<file path="src/rtl/axis_pkg.sv">
// Shared constants, state encoding and keep-mask helper for the AXI-Stream keep packer.
package axis_pkg;

  localparam int BYTE_W = 8;

  typedef enum logic [0:0] {
    PACK  = 1'b0,
    FLUSH = 1'b1
  } state_e;

  // Contiguous low-lane mask with n ones; callers size-cast to their lane count.
  function automatic logic [63:0] keep_mask(input int n);
    keep_mask = (64'd1 << n) - 64'd1;
  endfunction

endpackage

</file>
<file path="src/rtl/axis_keep_compactor.sv">
// Combinational byte compactor: moves kept lanes down to lane 0 in ascending order and counts them.
module axis_keep_compactor
  import axis_pkg::*;
#(
  parameter int N  = 4,
  parameter int KW = $clog2(N + 1)
) (
  input  logic [N*BYTE_W-1:0] tdata,
  input  logic [N-1:0]        tkeep,
  output logic [N*BYTE_W-1:0] cbytes,
  output logic [KW-1:0]       k_cnt
);

  int idx;

  // Lanes above the kept count stay zero so they can be OR-merged into the residual.
  always_comb begin
    cbytes = '0;
    idx    = 0;
    for (int i = 0; i < N; i++) begin
      if (tkeep[i]) begin
        cbytes[idx*BYTE_W +: BYTE_W] = tdata[i*BYTE_W +: BYTE_W];
        idx = idx + 1;
      end
    end
    k_cnt = KW'(idx);
  end

endmodule

</file>
<file path="src/rtl/axis_keep_packer.sv">
// Repacks sparse-keep AXI-Stream beats into dense FIFO words, carrying tlast as word_last.
// Handshake: a beat transfers on a rising edge where s_tvalid & s_tready; w_en is a one-cycle write strobe.
module axis_keep_packer
  import axis_pkg::*;
#(
  parameter int T_DATA_W = 4,
  parameter int CNT_W    = 16
) (
  input  logic                       aclk,
  input  logic                       areset,
  input  logic [T_DATA_W*BYTE_W-1:0] s_tdata,
  input  logic [T_DATA_W-1:0]        s_tkeep,
  input  logic                       s_tlast,
  input  logic                       s_tvalid,
  output logic                       s_tready,
  input  logic                       full,
  output logic [T_DATA_W*BYTE_W-1:0] data_word,
  output logic [T_DATA_W-1:0]        word_keep,
  output logic                       word_last,
  output logic                       w_en,
  output logic [CNT_W-1:0]           pkt_cnt,
  output state_e                     dbg_state
);

  localparam int N  = T_DATA_W;
  localparam int DW = N * BYTE_W;
  localparam int KW = $clog2(N + 1);
  localparam int CW = $clog2(2 * N + 1);

  state_e            state_q, state_d;
  logic [CW-1:0]     fill_q, fill_d;
  logic [DW-1:0]     res_q, res_d;
  logic [DW-1:0]     data_word_q, data_word_d;
  logic [N-1:0]      word_keep_q, word_keep_d;
  logic              word_last_q, word_last_d;
  logic              w_en_q, w_en_d;
  logic [CNT_W-1:0]  pkt_cnt_q, pkt_cnt_d;

  logic [DW-1:0]     cbytes;
  logic [KW-1:0]     k_cnt;
  logic [CW-1:0]     sum;
  logic [2*DW-1:0]   merged;
  logic              accept;

  axis_keep_compactor #(.N(N), .KW(KW)) u_compactor (
    .tdata  (s_tdata),
    .tkeep  (s_tkeep),
    .cbytes (cbytes),
    .k_cnt  (k_cnt)
  );

  assign s_tready = (state_q == PACK) & ~full & ~areset;
  assign accept   = s_tvalid & s_tready;
  assign sum      = fill_q + CW'(k_cnt);
  // Residual bytes above fill_q are always zero, so appending is a shifted OR.
  assign merged   = {{DW{1'b0}}, res_q} | ({{DW{1'b0}}, cbytes} << {fill_q, 3'b000});

  always_comb begin
    state_d     = state_q;
    fill_d      = fill_q;
    res_d       = res_q;
    data_word_d = data_word_q;
    word_keep_d = word_keep_q;
    word_last_d = word_last_q;
    w_en_d      = 1'b0;
    case (state_q)
      PACK: begin
        if (accept) begin
          if (sum >= CW'(N)) begin
            data_word_d = merged[DW-1:0];
            word_keep_d = '1;
            word_last_d = s_tlast & (sum == CW'(N));
            w_en_d      = 1'b1;
            res_d       = merged[2*DW-1:DW];
            fill_d      = sum - CW'(N);
            if (s_tlast && (sum != CW'(N))) state_d = FLUSH;
          end else if (s_tlast) begin
            data_word_d = merged[DW-1:0];
            word_keep_d = N'(keep_mask(int'(sum)));
            word_last_d = 1'b1;
            w_en_d      = 1'b1;
            res_d       = '0;
            fill_d      = '0;
          end else begin
            res_d  = merged[DW-1:0];
            fill_d = sum;
          end
        end
      end
      FLUSH: begin
        if (!full) begin
          data_word_d = res_q;
          word_keep_d = N'(keep_mask(int'(fill_q)));
          word_last_d = 1'b1;
          w_en_d      = 1'b1;
          res_d       = '0;
          fill_d      = '0;
          state_d     = PACK;
        end
      end
      default: state_d = PACK;
    endcase
    pkt_cnt_d = pkt_cnt_q;
    if (w_en_d && word_last_d) pkt_cnt_d = pkt_cnt_q + 1'b1;
  end

  always_ff @(posedge aclk or posedge areset) begin
    if (areset) begin
      state_q     <= PACK;
      fill_q      <= '0;
      res_q       <= '0;
      data_word_q <= '0;
      word_keep_q <= '0;
      word_last_q <= 1'b0;
      w_en_q      <= 1'b0;
      pkt_cnt_q   <= '0;
    end else begin
      state_q     <= state_d;
      fill_q      <= fill_d;
      res_q       <= res_d;
      data_word_q <= data_word_d;
      word_keep_q <= word_keep_d;
      word_last_q <= word_last_d;
      w_en_q      <= w_en_d;
      pkt_cnt_q   <= pkt_cnt_d;
    end
  end

  assign data_word = data_word_q;
  assign word_keep = word_keep_q;
  assign word_last = word_last_q;
  assign w_en      = w_en_q;
  assign pkt_cnt   = pkt_cnt_q;
  assign dbg_state = state_q;

endmodule

</file>
<file path="config.mk">
export PLATFORM = asap7
export DESIGN_NAME = axis_keep_packer
export DESIGN_NICKNAME = d
export VERILOG_FILES = /design/src/rtl/axis_pkg.sv /design/src/rtl/axis_keep_compactor.sv /design/src/rtl/axis_keep_packer.sv
export SDC_FILE = /design/constraint.sdc
export NUM_CORES = 1
export LEC_CHECK = 0
export BUFFER_PORTS_ARGS = -buffer_cell BUFx2_ASAP7_75t_R
export CAP_MARGIN = 40
export CORE_ASPECT_RATIO = 1.4
export CORE_MARGIN = 1
export CORE_UTILIZATION = 40
export CORNER = BC
export DETAILED_ROUTE_END_ITERATION = 8
export RECOVER_POWER = 50
export SLEW_MARGIN = 20
export SYNTH_ARGS = -nofsm -noshare
export SYNTH_HDL_FRONTEND = slang
export SYNTH_SLANG_ARGS = --single-unit
</file>
<file path="constraint.sdc">
# times in ps, capacitances in fF
create_clock -name aclk -period 520 [get_ports aclk]
set_input_delay 26 -clock aclk [delete_from_list [all_inputs] [get_ports aclk]]
set_output_delay 26 -clock aclk [all_outputs]
set_load 0.5 [all_outputs]
</file>
<file path="asap7_excerpts/config.mk">
# Excerpt of asap7/config.mk
# A value set with ?= is a default, which the design's own settings replace.
export DONT_USE_CELLS          = *x1p*_ASAP7* *xp*_ASAP7*
export DONT_USE_CELLS          += SDF* ICG*
export IO_PLACER_H             ?= M4
export IO_PLACER_V             ?= M5
export MIN_ROUTING_LAYER       ?= M2
export MIN_CLK_ROUTING_LAYER   ?= M4
export MAX_ROUTING_LAYER       ?= M7
</file>
<file path="asap7_excerpts/tech.lef">
# Excerpt of asap7/lef/asap7_tech_1x_201209.lef
LAYER M2
  TYPE ROUTING ;
  DIRECTION HORIZONTAL ;
  WIDTH 0.018 ;
  PITCH 0.045 0.036 ;
END M2
LAYER M3
  TYPE ROUTING ;
  DIRECTION VERTICAL ;
  PITCH 0.036 ;
  WIDTH 0.018 ;
END M3
LAYER M4
  TYPE ROUTING ;
  DIRECTION HORIZONTAL ;
  PITCH 0.048 ;
  WIDTH 0.024 ;
END M4
LAYER M5
  TYPE ROUTING ;
  DIRECTION VERTICAL ;
  PITCH 0.048 ;
  WIDTH 0.024 ;
END M5
LAYER M6
  TYPE ROUTING ;
  DIRECTION HORIZONTAL ;
  PITCH 0.064 ;
  WIDTH 0.032 ;
END M6
LAYER M7
  TYPE ROUTING ;
  DIRECTION VERTICAL ;
  PITCH 0.064 ;
  WIDTH 0.032 ;
  TYPE ROUTING ;
  DIRECTION VERTICAL ;
END M7
# Excerpt of asap7/lef/asap7sc7p5t_28_R_1x_220121a.lef
SITE asap7sc7p5t
  CLASS CORE ;
  SIZE 0.054 BY 0.270 ;
END asap7sc7p5t
</file>
<file path="asap7_excerpts/setRC.tcl">
# Excerpt of asap7/setRC.tcl
# Resistance in kohm and capacitance in fF, per um of wire. Final timing uses extracted values instead.
set_layer_rc -layer M2 -resistance 4.62311E-02 -capacitance 1.84542E-01
set_layer_rc -layer M3 -resistance 3.63251E-02 -capacitance 1.53955E-01
set_layer_rc -layer M4 -resistance 2.03083E-02 -capacitance 1.89434E-01
set_layer_rc -layer M5 -resistance 1.93005E-02 -capacitance 1.71593E-01
set_layer_rc -layer M6 -resistance 1.18619E-02 -capacitance 1.76146E-01
set_layer_rc -layer M7 -resistance 1.25311E-02 -capacitance 1.47030E-01
set_wire_rc -signal -resistance 3.23151E-02 -capacitance 1.73323E-01
set_wire_rc -clock -resistance 5.13971E-02 -capacitance 1.44549E-01
</file>
<file path="asap7_excerpts/cells.lib">
/* Parts of the Liberty data used for synthesis and timing (excerpt, values as in the source).
   Cells: for some kinds of gate, the type with the most instances after synthesis of run 1. It also
   covers part of the worst setup path after layout of run 1. Delay tables are given for some arcs
   of that path, cut to the rows and columns near its slews and loads. Of an arc's conditions, only
   those that set its delay on the path are kept. Further tables are examples, with their first few
   index points only. All files have the units and conditions of the first. Everything else is left
   out. */
/* asap7/lib/NLDM/asap7sc7p5t_AO_RVT_FF_nldm_211120.lib.gz */
library (asap7sc7p5t_AO_RVT_FF_nldm_211120) {
  delay_model : table_lookup;
  capacitive_load_unit (1,ff);
  leakage_power_unit : "1pW";
  time_unit : "1ps";
  voltage_unit : "1V";
  nom_temperature : 0;
  nom_voltage : 0.77;
  operating_conditions (PVT_0P77V_0C) {
    process : 1;
    temperature : 0;
    voltage : 0.77;
  }
  lu_table_template (delay_template_7x7_x1) {
    variable_1 : input_net_transition;
    variable_2 : total_output_net_capacitance;
  }
  cell (AO21x1_ASAP7_75t_R) {
    area : 0.08748;
    leakage_power () {
      value : 82.0151;
    }
    pin (Y) {
      direction : output;
      function : "(A1 * A2) + (B)";
    }
    pin (A1) {
      direction : input;
      capacitance : 0.620008;
    }
    pin (A2) {
      direction : input;
      capacitance : 0.634173;
    }
    pin (B) {
      direction : input;
      capacitance : 0.634463;
    }
  }
  cell (AO32x1_ASAP7_75t_R) {
    area : 0.11664;
    pin (Y) {
      direction : output;
      function : "(A1 * A2 * A3) + (B1 * B2)";
      timing () {
        related_pin : "B1";
        timing_sense : positive_unate;
        timing_type : combinational;
        when : "(A1 * A2 * !A3 * B2)";
        cell_rise (delay_template_7x7_x1) {
          index_1 ("10, 20, 40");
          index_2 ("0.72, 1.44");
          values ( \
            "18.3232, 21.0975", \
            "20.9916, 23.7609", \
            "25.0875, 27.9222" \
          );
        }
      }
    }
    pin (A1) {
      direction : input;
      capacitance : 0.555933;
    }
    pin (A2) {
      direction : input;
      capacitance : 0.469737;
    }
    pin (A3) {
      direction : input;
      capacitance : 0.517448;
    }
    pin (B1) {
      direction : input;
      capacitance : 0.485909;
    }
    pin (B2) {
      direction : input;
      capacitance : 0.443089;
    }
  }
}
/* asap7/lib/NLDM/asap7sc7p5t_INVBUF_RVT_FF_nldm_220122.lib.gz */
library (asap7sc7p5t_INVBUF_RVT_FF_nldm_211120) {
  lu_table_template (delay_template_7x7_x1) {
    variable_1 : input_net_transition;
    variable_2 : total_output_net_capacitance;
  }
  cell (BUFx2_ASAP7_75t_R) {
    area : 0.0729;
    leakage_power () {
      value : 86.9786;
    }
    pin (Y) {
      direction : output;
      function : "A";
      timing () {
        related_pin : "A";
        timing_sense : positive_unate;
        timing_type : combinational;
        cell_rise (delay_template_7x7_x1) {
          index_1 ("5, 10");
          index_2 ("11.52, 23.04, 46.08");
          values ( \
            "27.0069, 42.2618, 72.6543", \
            "28.5441, 43.7948, 74.1835" \
          );
        }
      }
    }
    pin (A) {
      direction : input;
      capacitance : 0.577042;
    }
  }
  cell (INVx1_ASAP7_75t_R) {
    area : 0.04374;
    leakage_power () {
      value : 32.6162;
    }
    pin (Y) {
      direction : output;
      function : "!A";
    }
    pin (A) {
      direction : input;
      capacitance : 0.683716;
    }
  }
}
/* asap7/lib/NLDM/asap7sc7p5t_OA_RVT_FF_nldm_211120.lib.gz */
library (asap7sc7p5t_OA_RVT_FF_nldm_211120) {
  cell (OA21x2_ASAP7_75t_R) {
    area : 0.10206;
    leakage_power () {
      value : 118.393;
    }
    pin (Y) {
      direction : output;
      function : "(A1 * B) + (A2 * B)";
    }
    pin (A1) {
      direction : input;
      capacitance : 0.618357;
    }
    pin (A2) {
      direction : input;
      capacitance : 0.64849;
    }
    pin (B) {
      direction : input;
      capacitance : 0.636321;
    }
  }
}
/* asap7/lib/NLDM/asap7sc7p5t_SIMPLE_RVT_FF_nldm_211120.lib.gz */
library (asap7sc7p5t_SIMPLE_RVT_FF_nldm_250407) {
  lu_table_template (delay_template_7x7) {
    variable_1 : input_net_transition;
    variable_2 : total_output_net_capacitance;
  }
  cell (FAx1_ASAP7_75t_R) {
    area : 0.20412;
    pin (CON) {
      direction : output;
      function : "(!A * !B) + (!A * !CI) + (!B * !CI)";
      timing () {
        related_pin : "B";
        timing_sense : negative_unate;
        timing_type : combinational;
        when : "(!A * CI)";
        cell_rise (delay_template_7x7) {
          index_1 ("10, 20");
          index_2 ("1.44, 2.88, 5.76");
          values ( \
            "20.2073, 27.7432, 42.5337", \
            "23.1567, 30.7468, 45.6211" \
          );
        }
      }
    }
    pin (SN) {
      direction : output;
      function : "(A * B * !CI) + (A * !B * CI) + (!A * B * CI) + (!A * !B * !CI)";
    }
    pin (A) {
      direction : input;
      capacitance : 2.04328;
    }
    pin (B) {
      direction : input;
      capacitance : 2.24198;
    }
    pin (CI) {
      direction : input;
      capacitance : 1.65129;
    }
  }
  cell (XNOR2x1_ASAP7_75t_R) {
    area : 0.17496;
    pin (Y) {
      direction : output;
      function : "(A * B) + (!A * !B)";
      timing () {
        related_pin : "B";
        timing_sense : positive_unate;
        timing_type : combinational;
        when : "A";
        cell_rise (delay_template_7x7) {
          index_1 ("20, 40, 80");
          index_2 ("1.44, 2.88");
          values ( \
            "18.4264, 20.9045", \
            "21.0044, 23.5344", \
            "24.7284, 27.3424" \
          );
        }
      }
    }
    pin (A) {
      direction : input;
      capacitance : 1.68122;
    }
    pin (B) {
      direction : input;
      capacitance : 1.69924;
    }
  }
}
/* asap7/lib/NLDM/asap7sc7p5t_SEQ_RVT_FF_nldm_220123.lib */
library (asap7sc7p5t_SEQ_RVT_FF_nldm_220123) {
  power_lut_template (passive_power_template_7x1) {
    variable_1 : input_transition_time;
  }
  cell (DFFASRHQNx1_ASAP7_75t_R) {
    area : 0.37908;
    leakage_power () {
      value : 190.671;
    }
    pin (QN) {
      direction : output;
      function : "IQN";
    }
    pin (CLK) {
      direction : input;
      capacitance : 0.503152;
      internal_power () {
        when : "(!D * !RESETN * !SETN * !QN)";
        rise_power (passive_power_template_7x1) {
          index_1 ("5, 10, 20");
          values ( \
            "0.3345, 0.32966, 0.324972" \
          );
        }
      }
    }
    pin (D) {
      direction : input;
      capacitance : 0.623429;
    }
    pin (RESETN) {
      direction : input;
      capacitance : 0.802909;
    }
    pin (SETN) {
      direction : input;
      capacitance : 1.16446;
    }
    ff (IQN,IQNN) {
      clear : "!SETN";
      clocked_on : "CLK";
      next_state : "!D";
      preset : "!RESETN";
    }
  }
}
</file>
==> Cells and area after synthesis of run 1, for the excerpt's cell types <==
{ "synth_cells_by_type": {"columns": ["cell", "n", "area_um2"], "rows": [
  ["INVx1", 116, 5.074],
  ["DFFASRHQNx1", 91, 34.496],
  ["AO21x1", 58, 5.074],
  ["BUFx2", 38, 2.770],
  ["OA21x2", 35, 3.572],
  ["AO32x1", 29, 3.383],
  ["XNOR2x1", 9, 1.575],
  ["FAx1", 1, 0.204],
  ["types not in the excerpt (29)", 310, 35.925],
  ["all cells", 687, 92.073]
]} }

==> Cell delays on the worst setup path of the routed design of run 1 <==
Loads are pin plus wire capacitance. Wire resistance can move a delay away from a plain table lookup.
{ "layout_launch": {"path_type": "input-to-reg", "input_arrival_ps": 26.0} }
{ "layout_path_arcs": {"columns": ["cell", "pins", "edge_in_out", "wire_delay_in_ps", "in_slew_ps", "fanout", "load_cap_fF", "arc_delay_ps"], "rows": [
  ["BUFx2", "A -> Y", "rise -> rise", 0.0, 0.2, 25, 21.25, 36.0],
  ["AND4x2", "A -> Y", "rise -> rise", 3.7, 71.8, 6, 6.09, 46.9],
  ["OR3x1", "A -> Y", "rise -> rise", 0.6, 27.6, 3, 3.64, 22.2],
  ["INVx1", "A -> Y", "rise -> fall", 0.2, 24.8, 1, 2.28, 13.4],
  ["FAx1", "B -> CON", "fall -> rise", 0.1, 17.2, 1, 1.72, 23.8],
  ["XNOR2x1", "B -> Y", "rise -> rise", 0.1, 40.0, 2, 2.88, 23.5],
  ["XOR2x1", "B -> Y", "rise -> rise", 0.1, 32.6, 8, 6.06, 31.9],
  ["AND5x1", "D -> Y", "rise -> rise", 0.6, 43.1, 1, 0.61, 33.1],
  ["AO32x1", "B1 -> Y", "rise -> rise", 0.0, 12.5, 1, 0.76, 19.2],
  ["OR3x1", "A -> Y", "rise -> rise", 0.0, 10.3, 2, 1.83, 14.5],
  ["AO21x2", "A2 -> Y", "rise -> rise", 0.2, 13.6, 3, 3.20, 20.4],
  ["BUFx6f", "A -> Y", "rise -> rise", 0.1, 14.7, 62, 61.32, 23.1],
  ["AOI211x1", "B -> Y", "rise -> fall", 47.9, 158.4, 1, 1.29, 26.7],
  ["AOI21x1", "B -> Y", "fall -> rise", 0.1, 40.0, 1, 0.69, 14.5]
]} }
{ "layout_capture": {"t_arrival_ps": 429.1, "required_ps": 552.6, "setup_slack_ps": 123.5} }

==> results.ini, run 1 <==
[global_routing]
grt_pass1_vias=6441
grt-ovfl-total=0
grt.total_usage_pct=8.77
grt_max_degree=63
grt_first_pass_wirelength_mm=3.40

[cts]
clock-sinks=91
cts_buffers=9
root_buffer=BUFx4
ctsLongestPathBuffers=2
cts_tree=built
clkTransAtPathRegs_ps=20
clock_latency_ps=49
cts_max_level=3

[drt]
drcViolationCount=0
vias=7195
dr.pass1.iters=4
wl_per_cell_um=2.19
viasPerCell=7.33
wl_m2_um=845
route.m4.wl_um=143
drtIter0Drc=206
antenna_left=0
totalWireLength_mm=2.15
dr_wl_m3_mm=1.11
topRoutingLayerUsed=M5

[yosys]
async_flop_share_pct=100
synthFlopType=DFFASRHQNx1
ys_top_cells_by_count=116 x INVx1, 91 x DFFASRHQNx1, 58 x AO21x1
synth_cell_types=37
synth.most_common_cell=INVx1
synth-seq-cells=91
netlist_top_cells_area=DFFASRHQNx1 37%, AO21x1 5.5%, INVx1 5.5%
synth_top_area_share_pct=37.5
yosysWarnings=1
syn_avg_cell_area_um2=0.134
synth_seq_area_share_pct=37.5
synth_top_area_cell=DFFASRHQNx1
syn-cell-area_um2=92.1
syn_inst=687

[worst_setup_path]
crit_required_ps=553
cp-start-kind=input port
slowest_stage=AND4x2
critPathMaxFanout=62
path_cells=BUFx2, AND4x2, OR3x1, INVx1, FAx1, XNOR2x1, XOR2x1, AND5x1, AO32x1, OR3x1, AO21x2, BUFx6f, AOI211x1, AOI21x1
timing.rr.end=data_word[24]
cp_common_cell=OR3x1
r2r-start=fill_q[0]
cp.arrival_ps=429
max_stage_delay_ps=47
reg2regPathDepth=13
critPathKind=input port to register
r2r_setup_slack_ps=128
worst-path-buf-inv=3
end_kind=register
crit_family=simple AND/OR/NAND/NOR gates

[pwr]
p_clk_share_pct=10.2
switchingPower_w=0.000511
pwr_density_cell_nw_per_um2=12500
power_leakage_nw=51.2
ir_drop_v=0.00217
swShare_pct=39.0
seq_power_share_pct=34.7
intPower_w=0.000798
p_total_w=0.00131
p_comb_share_pct=55.0

[timing]
clock_skew_ps=3.05
fin_ws_ps=124
setup_violations=0
max_slew_margin_pct=27.0
hold_violations=0
final_max_slew_viol_count=0
rsz0062_at_grt=false
finalSetupTns_ps=0
layout_min_cycle_time_ps=396
fmax_ghz=2.52
finalCritPeriodShare_pct=76.2
worstMarginPinSlew_ps=234

[final_layout]
syn_to_final_growth_pct=14.1
antenna_cells=0
layout.area.seq_um2=34.5
multi_input_area_um2=48.4
nFillCells=1285
drive_above_1_share_pct=31.4
final_nets=890
utilization_pct=46.3

[min_path]
hp-start=s_tlast
hold_path_end=dbg_state
holdCritPathClass=input port to register
hold_depth=3

[floorplanning]
coreArea_um2=227
pin_count=97
start_util_pct=40.5
dieArea_um2=296
dieHeight_um=20.0
num_rows=66
die_w_um=14.8

[place]
globalplace.congestion=0.548
place.port_buffers=96
post-place-ws_ps=78.7
dp.final_hpwl_mm=1.61

[job]
cap_violations=0

[outcome]
outcome=finished clean

[registers in the layout (all words and copies together) (netlist names)]
name	count
word_keep	4
res_q	32
data_word	32
w_en	1
word_last	1
pkt_cnt	16
fill_q	4
dbg_state	1
[worst reg2reg max path, stage delays in order (launching register included)]
cell and delay [ps]:
DFFASRHQNx1 41, BUFx3 26, INVx1 15, AND2x2 19
FAx1 20, XNOR2x1 24, XOR2x1 32, AND5x1 34
AO32x1 19, OR3x1 15, AO21x2 21, BUFx6f 23
AOI211x1 75, AOI21x1 15
[cells by family (layout without fill, tap and decap cells)]
logic type | after synthesis | count (layout) | share of synthesized area (%)
AO/OA/AOI/OAI | 273 | 273 | 35.0
XOR/XNOR | 25 | 25 | 4.51
adder cells (fa/ha/maj) | 1 | 1 | 0.222
buffers and inverters | 165 | 238 | 9.91
flip-flops | 91 | 91 | 37.5
other | 1 | 91 | 0.0475
AND/OR/NAND/NOR | 131 | 131 | 12.8
[power groups by stage]
stage          logic, W  clock network [W]  registers [W]
2_1_floorplan  0.000588                  0       0.000451
3_3_place_gp   0.000719                  0       0.000463
4_1_cts        0.000725           0.000137       0.000455
6_report       0.000721           0.000134       0.000454
3_5_place_dp   0.000723                  0       0.000462
5_1_grt        0.000758           0.000144       0.000461
[how the worst max path moves through the flow]
stage | depth (start not counted) | start | end
2_1_floorplan | 19 | fill_q[0] | pkt_cnt[7]
5_1_grt | 15 | s_tkeep[0] | pkt_cnt[8]
6_report | 14 | s_tkeep[0] | data_word[24]
3_3_place_gp | 15 | s_tkeep[0] | pkt_cnt[8]
4_1_cts | 15 | s_tkeep[0] | pkt_cnt[8]
3_5_place_dp | 15 | s_tkeep[0] | pkt_cnt[8]
[layer usage]
metal,global-route usage [%],up-vias
M4,1.83,56
M2,20.2,4101
M6,0,0
M3,18.2,370
M5,2.42,0
M7,0,-
M1,-,2668
[layout make-up]
class | instances | share of cell area, %
tie cells | 91 | 3.79
flip-flops and latches | 91 | 32.8
repair buffers | 107 | 7.56
inverters | 118 | 4.94
clock inverters | 3 | 0.208
well taps | 132 | 3.66
multi-input cells | 430 | 46.1
clock buffers | 10 | 0.943
[timing repair]
action | 4_1_cts | 5_1_grt
resized for setup | 0 | 0
endpoints found under the hold margin | 6 | 0
setup endpoints to repair | 0 | 0
setup buffers | 0 | 0
hold buffers | 3 | 0
[stage by stage]
step           area [um2]  hold WS (ps)  cells
6_report              105          4.83    982
5_1_grt               105          1.64    982
4_1_cts               105          1.39    982
3_5_place_dp          104          38.4    966
3_3_place_gp          104          38.0    965
2_1_floorplan        96.0          27.6    777
[layout by cell type, fill, tap and decap left out]
cell	count
AND4x1	5
AO32x1	29
OR2x2	12
AOI21x1	19
AND2x2	29
AOI221x1	2
OR3x1	13
INVx1	116
AND5x1	1
OAI21x1	21
OA211x2	33
FAx1	1
XNOR2x2	12
AOI211x1	5
OR4x1	6
AO221x1	19
BUFx4	9
OR5x1	3
XOR2x1	1
TIEHIx1	91
DFFASRHQNx1	91
AO22x1	33
INVx2	2
XNOR2x1	9
AOI22x1	1
XOR2x2	3
AO21x1	57
NAND2x1	34
OA21x2	35
INVx3	3
AND3x1	13
NAND2x2	1
AO222x2	18
AO21x2	1
BUFx3	5
NOR2x1	13
AND4x2	1
BUFx6f	1
BUFx2	102
(Power assumes the default switching activity.)
==> run 2, diff against run 1 <==
==> constraint.sdc (replaced) <==
# times in ps, capacitances in fF
create_clock -name aclk -period 330 [get_ports aclk]
set_input_delay 16.5 -clock aclk [delete_from_list [all_inputs] [get_ports aclk]]
set_output_delay 16.5 -clock aclk [all_outputs]
set_load 0.5 [all_outputs]
==> results.ini, run 2 (same netlist as run 1, synthesis figures left out) <==
[cts]
clock-sinks=91  ; unchanged
cts_tree=built
clock_latency_ps=49  ; about the same
root_buffer=BUFx4
cts_resized=0  ; unchanged
ctsLongestPathBuffers=2  ; unchanged
cts_buffers=9  ; unchanged
clkTransAtPathRegs_ps=20  ; about the same
cts_max_level=3  ; unchanged

[drt]
wl_m2_um=825  ; -2.4%
wl_per_cell_um=2.15  ; -2.1%
totalWireLength_mm=2.21  ; +2.8%
drcViolationCount=0  ; unchanged
drtIter0Drc=222  ; +7.8%
dr.pass1.iters=4  ; unchanged
route.m4.wl_um=156  ; +9.1%
dr_wl_m3_mm=1.17  ; +4.8%
antenna_left=0  ; unchanged
vias=7440  ; +3.4%
viasPerCell=7.22  ; -1.5%

[floorplanning]
pin_count=97  ; unchanged
dieArea_um2=296  ; unchanged
coreArea_um2=227  ; unchanged
die_w_um=14.8  ; unchanged
dieHeight_um=20.0  ; unchanged
start_util_pct=40.5  ; unchanged
num_rows=66  ; unchanged

[pwr]
ir_drop_v=0.00397  ; +83%
pwr_density_cell_nw_per_um2=19600  ; +58%
intPower_w=0.00133  ; +67%
switchingPower_w=0.000827  ; +62%
seq_power_share_pct=33.3  ; -1.4 points
p_comb_share_pct=54.6  ; -0.4 points
power_leakage_nw=56.2  ; +9.7%
p_clk_share_pct=12.1  ; +1.9 points
swShare_pct=38.3  ; -0.72 points

[final_layout]
layoutNonFillerInstCount=1031  ; +5.0%
drive_above_1_share_pct=35.3  ; +3.8 points
multi_input_area_um2=48.5  ; +0.12%
final_cell_mix=115 x INVx1, 113 x BUFx2, 91 x DFFASRHQNx1, 91 x TIEHIx1, 57 x AO21x1
nFillCells=1227  ; -4.5%
layout_commonest_cell=INVx1
layout.area.seq_um2=34.5  ; unchanged
final_nets=936  ; +5.2%
antenna_cells=0  ; unchanged
syn_to_final_growth_pct=19.2

[global_routing]
grt_pass1_vias=6750  ; +4.8%
grt.total_usage_pct=9.00  ; +0.22 points
grt_max_degree=93  ; +48%
grt-ovfl-total=0  ; unchanged
grt_first_pass_wirelength_mm=3.51  ; +3.5%

[job]
cap_violations=0  ; unchanged

[place]
post-place-ws_ps=-26.3  ; -105 ps
dp_cells=999  ; +3.4%
place.port_buffers=96  ; unchanged
dp.final_hpwl_mm=1.72  ; +6.7%
globalplace.congestion=0.577  ; +5.2%

[worst_setup_path]
critPathKind=register to register
cp.arrival_ps=362  ; -67 ps
crit_required_ps=366  ; -187 ps
critPathMaxFanout=6  ; -90%
end_kind=register
cp-start-kind=register

[timing]
worstMarginPinSlew_ps=416  ; +183 ps
hold_violations=0  ; unchanged
layout_min_cycle_time_ps=327
rsz0062_at_grt=true
fin_hold_ws_ps=2.80  ; -2.03 ps
fmax_ghz=3.06
finalCritPeriodShare_pct=98.9
max_slew_margin_pct=-30.1  ; -57 points
fin_ws_ps=3.48  ; -120 ps
final_max_slew_viol_count=76  ; +76
clock_skew_ps=3.42  ; +0.372 ps
setup_violations=0  ; unchanged

[outcome]
outcome=finished, violations left
violations=max-slew violations

[min_path]
holdCritPathClass=input port to register

[run 2: layer usage]
metal  global-route usage (%)  vias up  share of wire, %
M1                          -     2767                 -
M2                       19.9     4196                37
M3                       19.3      418                53
M4                       1.91       59               7.0
M5                       2.49        0               3.0
M6                          0        0                 0
M7                          0        -                 0
[run 2: final cells by class]
cell class,instances,area share (%)
clock inverters,3,0.212
well taps,132,3.51
repair buffers,153,10.9
flip-flops and latches,91,31.4
clock buffers,13,1.39
multi-input cells,430,44.2
inverters,118,4.75
tie cells,91,3.63
[run 2: critical path, cell delays in order (launching register included)]
cell and delay (ps):
DFFASRHQNx1 51, INVx3 9, AND2x4 14, FAx1 16
XNOR2x1 23, XOR2x1 24, AND5x1 18, AO32x1 21
OR3x1 23, AO21x2 21, AOI211x1 21, NAND2x2 14
BUFx6f 18, OR4x1 26, XNOR2x1 10
[run 2: power by group through the flow]
stage	Clock [W]	Sequential, W	Combinational, W
2_1_floorplan	0	0.000709	0.000945
3_3_place_gp	0	0.000728	0.00116
3_5_place_dp	0	0.000731	0.00117
4_1_cts	0.000264	0.000719	0.00117
5_1_grt	0.000275	0.000730	0.00123
6_report	0.000260	0.000719	0.00118
[run 2: through the flow]
stage / setup TNS (ps) / instance area, um2 / power, W / util [%]
after global placement: -600 / 107 / 0.00189 / 47.1
after floorplan: -2211 / 96.4 / 0.00165 / -
after global routing: -12.0 / 110 / 0.00224 / 48.3
final: 0 / 110 / 0.00216 / 48.3
after CTS: 0 / 110 / 0.00216 / 48.2
after detailed placement: -832 / 107 / 0.00190 / 47.1
[run 2: repair_timing]
item,CTS,global route
endpoints found under the setup margin,0,6
hold buffers,12,2
setup buffers,0,2
hold endpoints to repair,23,6
[run 2: final timing paths]
kind	end	slack (ps)	from	cells past startpoint
max in group asynchronous	res_q[22]	163	areset	5
hold / removal	word_last	3	full	4
min in group asynchronous	dbg_state	41	areset	5
setup / recovery	pkt_cnt[14]	3	fill_q[0]	14
hold reg to reg	word_keep[1]	38	word_keep[1]	1
setup reg to reg	pkt_cnt[14]	3	fill_q[0]	14
==> run 3, diff against run 2 <==
--- a/config.mk
+++ b/config.mk
@@ -13,6 +13,7 @@
 export CORNER = BC
 export DETAILED_ROUTE_END_ITERATION = 8
 export RECOVER_POWER = 50
+export SETUP_SLACK_MARGIN = 5.0
 export SLEW_MARGIN = 20
 export SYNTH_ARGS = -nofsm -noshare
 export SYNTH_HDL_FRONTEND = slang
==> results.ini, run 3 (same netlist as run 1, synthesis figures left out) <==
[drt]
antenna_left=0  ; unchanged
totalWireLength_mm=2.22  ; +0.45%
viasPerCell=7.11  ; -1.4%
wl_per_cell_um=2.14  ; -0.42%
dr.pass1.iters=4  ; unchanged
vias=7397  ; -0.58%
drtIter0Drc=219  ; -1.4%
drcViolationCount=0  ; unchanged

[worst_setup_path]
end_kind=register
critPathKind=register to register
cp-start-kind=register
crit_required_ps=367  ; about the same
critPathMaxFanout=6  ; unchanged
cp.arrival_ps=364  ; +2 ps

[floorplanning]
start_util_pct=40.5  ; unchanged
pin_count=97  ; unchanged
dieHeight_um=20.0  ; unchanged
num_rows=66  ; unchanged
dieArea_um2=296  ; unchanged
die_w_um=14.8  ; unchanged
coreArea_um2=227  ; unchanged

[pwr]
pwr_density_cell_nw_per_um2=19600  ; -0.27%
p_total_w=0.00218  ; +0.88%
power_leakage_nw=58.1  ; +3.3%
swShare_pct=38.5  ; +0.17 points
p_clk_share_pct=12.3  ; +0.2 points
intPower_w=0.00134  ; +0.61%
ir_drop_v=0.00469  ; +18%
p_comb_share_pct=54.7  ; about the same
seq_power_share_pct=33.0  ; -0.3 points
switchingPower_w=0.000838  ; +1.3%

[cts]
ctsLongestPathBuffers=2  ; unchanged
cts_max_level=3  ; unchanged
cts_buffers=9  ; unchanged
cts_tree=built
root_buffer=BUFx4
clock-sinks=91  ; unchanged
clkTransAtPathRegs_ps=21  ; about the same
clock_latency_ps=50  ; about the same

[final_layout]
layout_commonest_cell=INVx1
drive_above_1_share_pct=36.0  ; +0.75 points
antenna_cells=0  ; unchanged
final_nets=945  ; +0.96%
syn_to_final_growth_pct=20.6
final_cell_mix=114 x INVx1, 112 x BUFx2, 91 x DFFASRHQNx1, 91 x TIEHIx1, 57 x AO21x1

[timing]
clock_skew_ps=3.27  ; -0.152 ps
fmax_ghz=3.05  ; -0.38%
worstMarginPinSlew_ps=362  ; -54.0 ps
rsz0062_at_grt=true
max_slew_margin_pct=-13.2  ; +17 points
finalSetupTns_ps=0  ; unchanged
final_max_slew_viol_count=72  ; -5.3%
layout_min_cycle_time_ps=328  ; +1.24 ps
fin_hold_ws_ps=6.28  ; +3.48 ps
fin_ws_ps=2.24  ; -1.24 ps
setup_violations=0  ; unchanged
hold_violations=0  ; unchanged
finalCritPeriodShare_pct=99.3  ; +0.38 points

[outcome]
outcome=finished, violations left
violations=max-slew violations

[global_routing]
grt_first_pass_wirelength_mm=3.49  ; -0.83%
grt-ovfl-total=0  ; unchanged
grt_pass1_vias=6819  ; +1.0%
grt.total_usage_pct=8.97  ; -0.032 points
grt_max_degree=93  ; unchanged

[job]
cap_violations=0  ; unchanged

[min_path]
holdCritPathClass=input port to register

[place]
globalplace.congestion=0.583  ; +1.1%
place.port_buffers=96  ; unchanged
post-place-ws_ps=-26.8  ; -0.473 ps
dp.final_hpwl_mm=1.70  ; -1.0%

[run 3: changes by cell type in the layout (fill, tap and decap cells not counted), sizes merged]
cell / change
BUF: +8
INV: +1
[run 3: repair_timing]
action                     4_1_cts  5_1_grt
hold endpoints to repair        29        9
cloned                           0        2
gates resized for setup          0        7
setup buffers                    3        4
setup endpoints to repair        5       20
hold buffers                    13        2
pin swaps                        2        3
[run 3: through the flow]
step	instance area, um2	std cells	util [%]
after floorplan	96.4	777	-
after global placement	107	1000	47.2
after detailed placement	107	1000	47.2
after CTS	110	1032	48.5
after global routing	111	1040	48.9
final	111	1040	48.9
[run 3: final timing paths]
path / from / end / slack, ps / depth (start not counted)
setup / recovery: fill_q[0] / pkt_cnt[11] / 2 / 14
hold / removal: s_tlast / dbg_state / 6 / 4
setup reg to reg: fill_q[0] / pkt_cnt[11] / 2 / 14
hold reg to reg: word_keep[1] / word_keep[1] / 38 / 1
max in group asynchronous: areset / res_q[21] / 180 / 5
min in group asynchronous: areset / dbg_state / 52 / 5
[run 3: area by class of cell]
cell class,count,area (um2)
Clock buffer,12,1.44
Clock inverter,4,0.394
Fill cell,1219,116
Inverter,118,5.23
Multi-Input combinational cell,430,48.5
Sequential cell,91,34.5
Tap cell,132,3.85
Tie cell,91,3.98
Timing Repair Buffer,162,13.2
[run 3: routing by layer]
metal / wire length [um] / up-vias / global-route usage [%]
M1: - / 2788 / -
M2: 813 / 4143 / 19.2
M3: 1200 / 417 / 19.8
M4: 157 / 49 / 2.07
M5: 50 / 0 / 2.27
M6: 0 / 0 / 0
M7: 0 / - / 0
[run 3: power groups by stage]
stage          combinational, W  sequential [W]  clock [W]
6_report                0.00119        0.000718   0.000268
5_1_grt                 0.00125        0.000729   0.000281
3_3_place_gp            0.00116        0.000727          0
2_1_floorplan          0.000945        0.000709          0
3_5_place_dp            0.00117        0.000731          0
4_1_cts                 0.00119        0.000718   0.000270
[run 3: critical path: stages (launching register included)]
cell	delay [ps]
DFFASRHQNx1	51
INVx3	9
AND2x4	15
FAx1	16
XNOR2x1	22
XOR2x1	23
AND3x1	17
AO32x1	23
OR3x1	22
AO21x2	22
AOI211x1	20
NAND2x2	14
BUFx6f	17
OR4x1	29
XNOR2x1	11
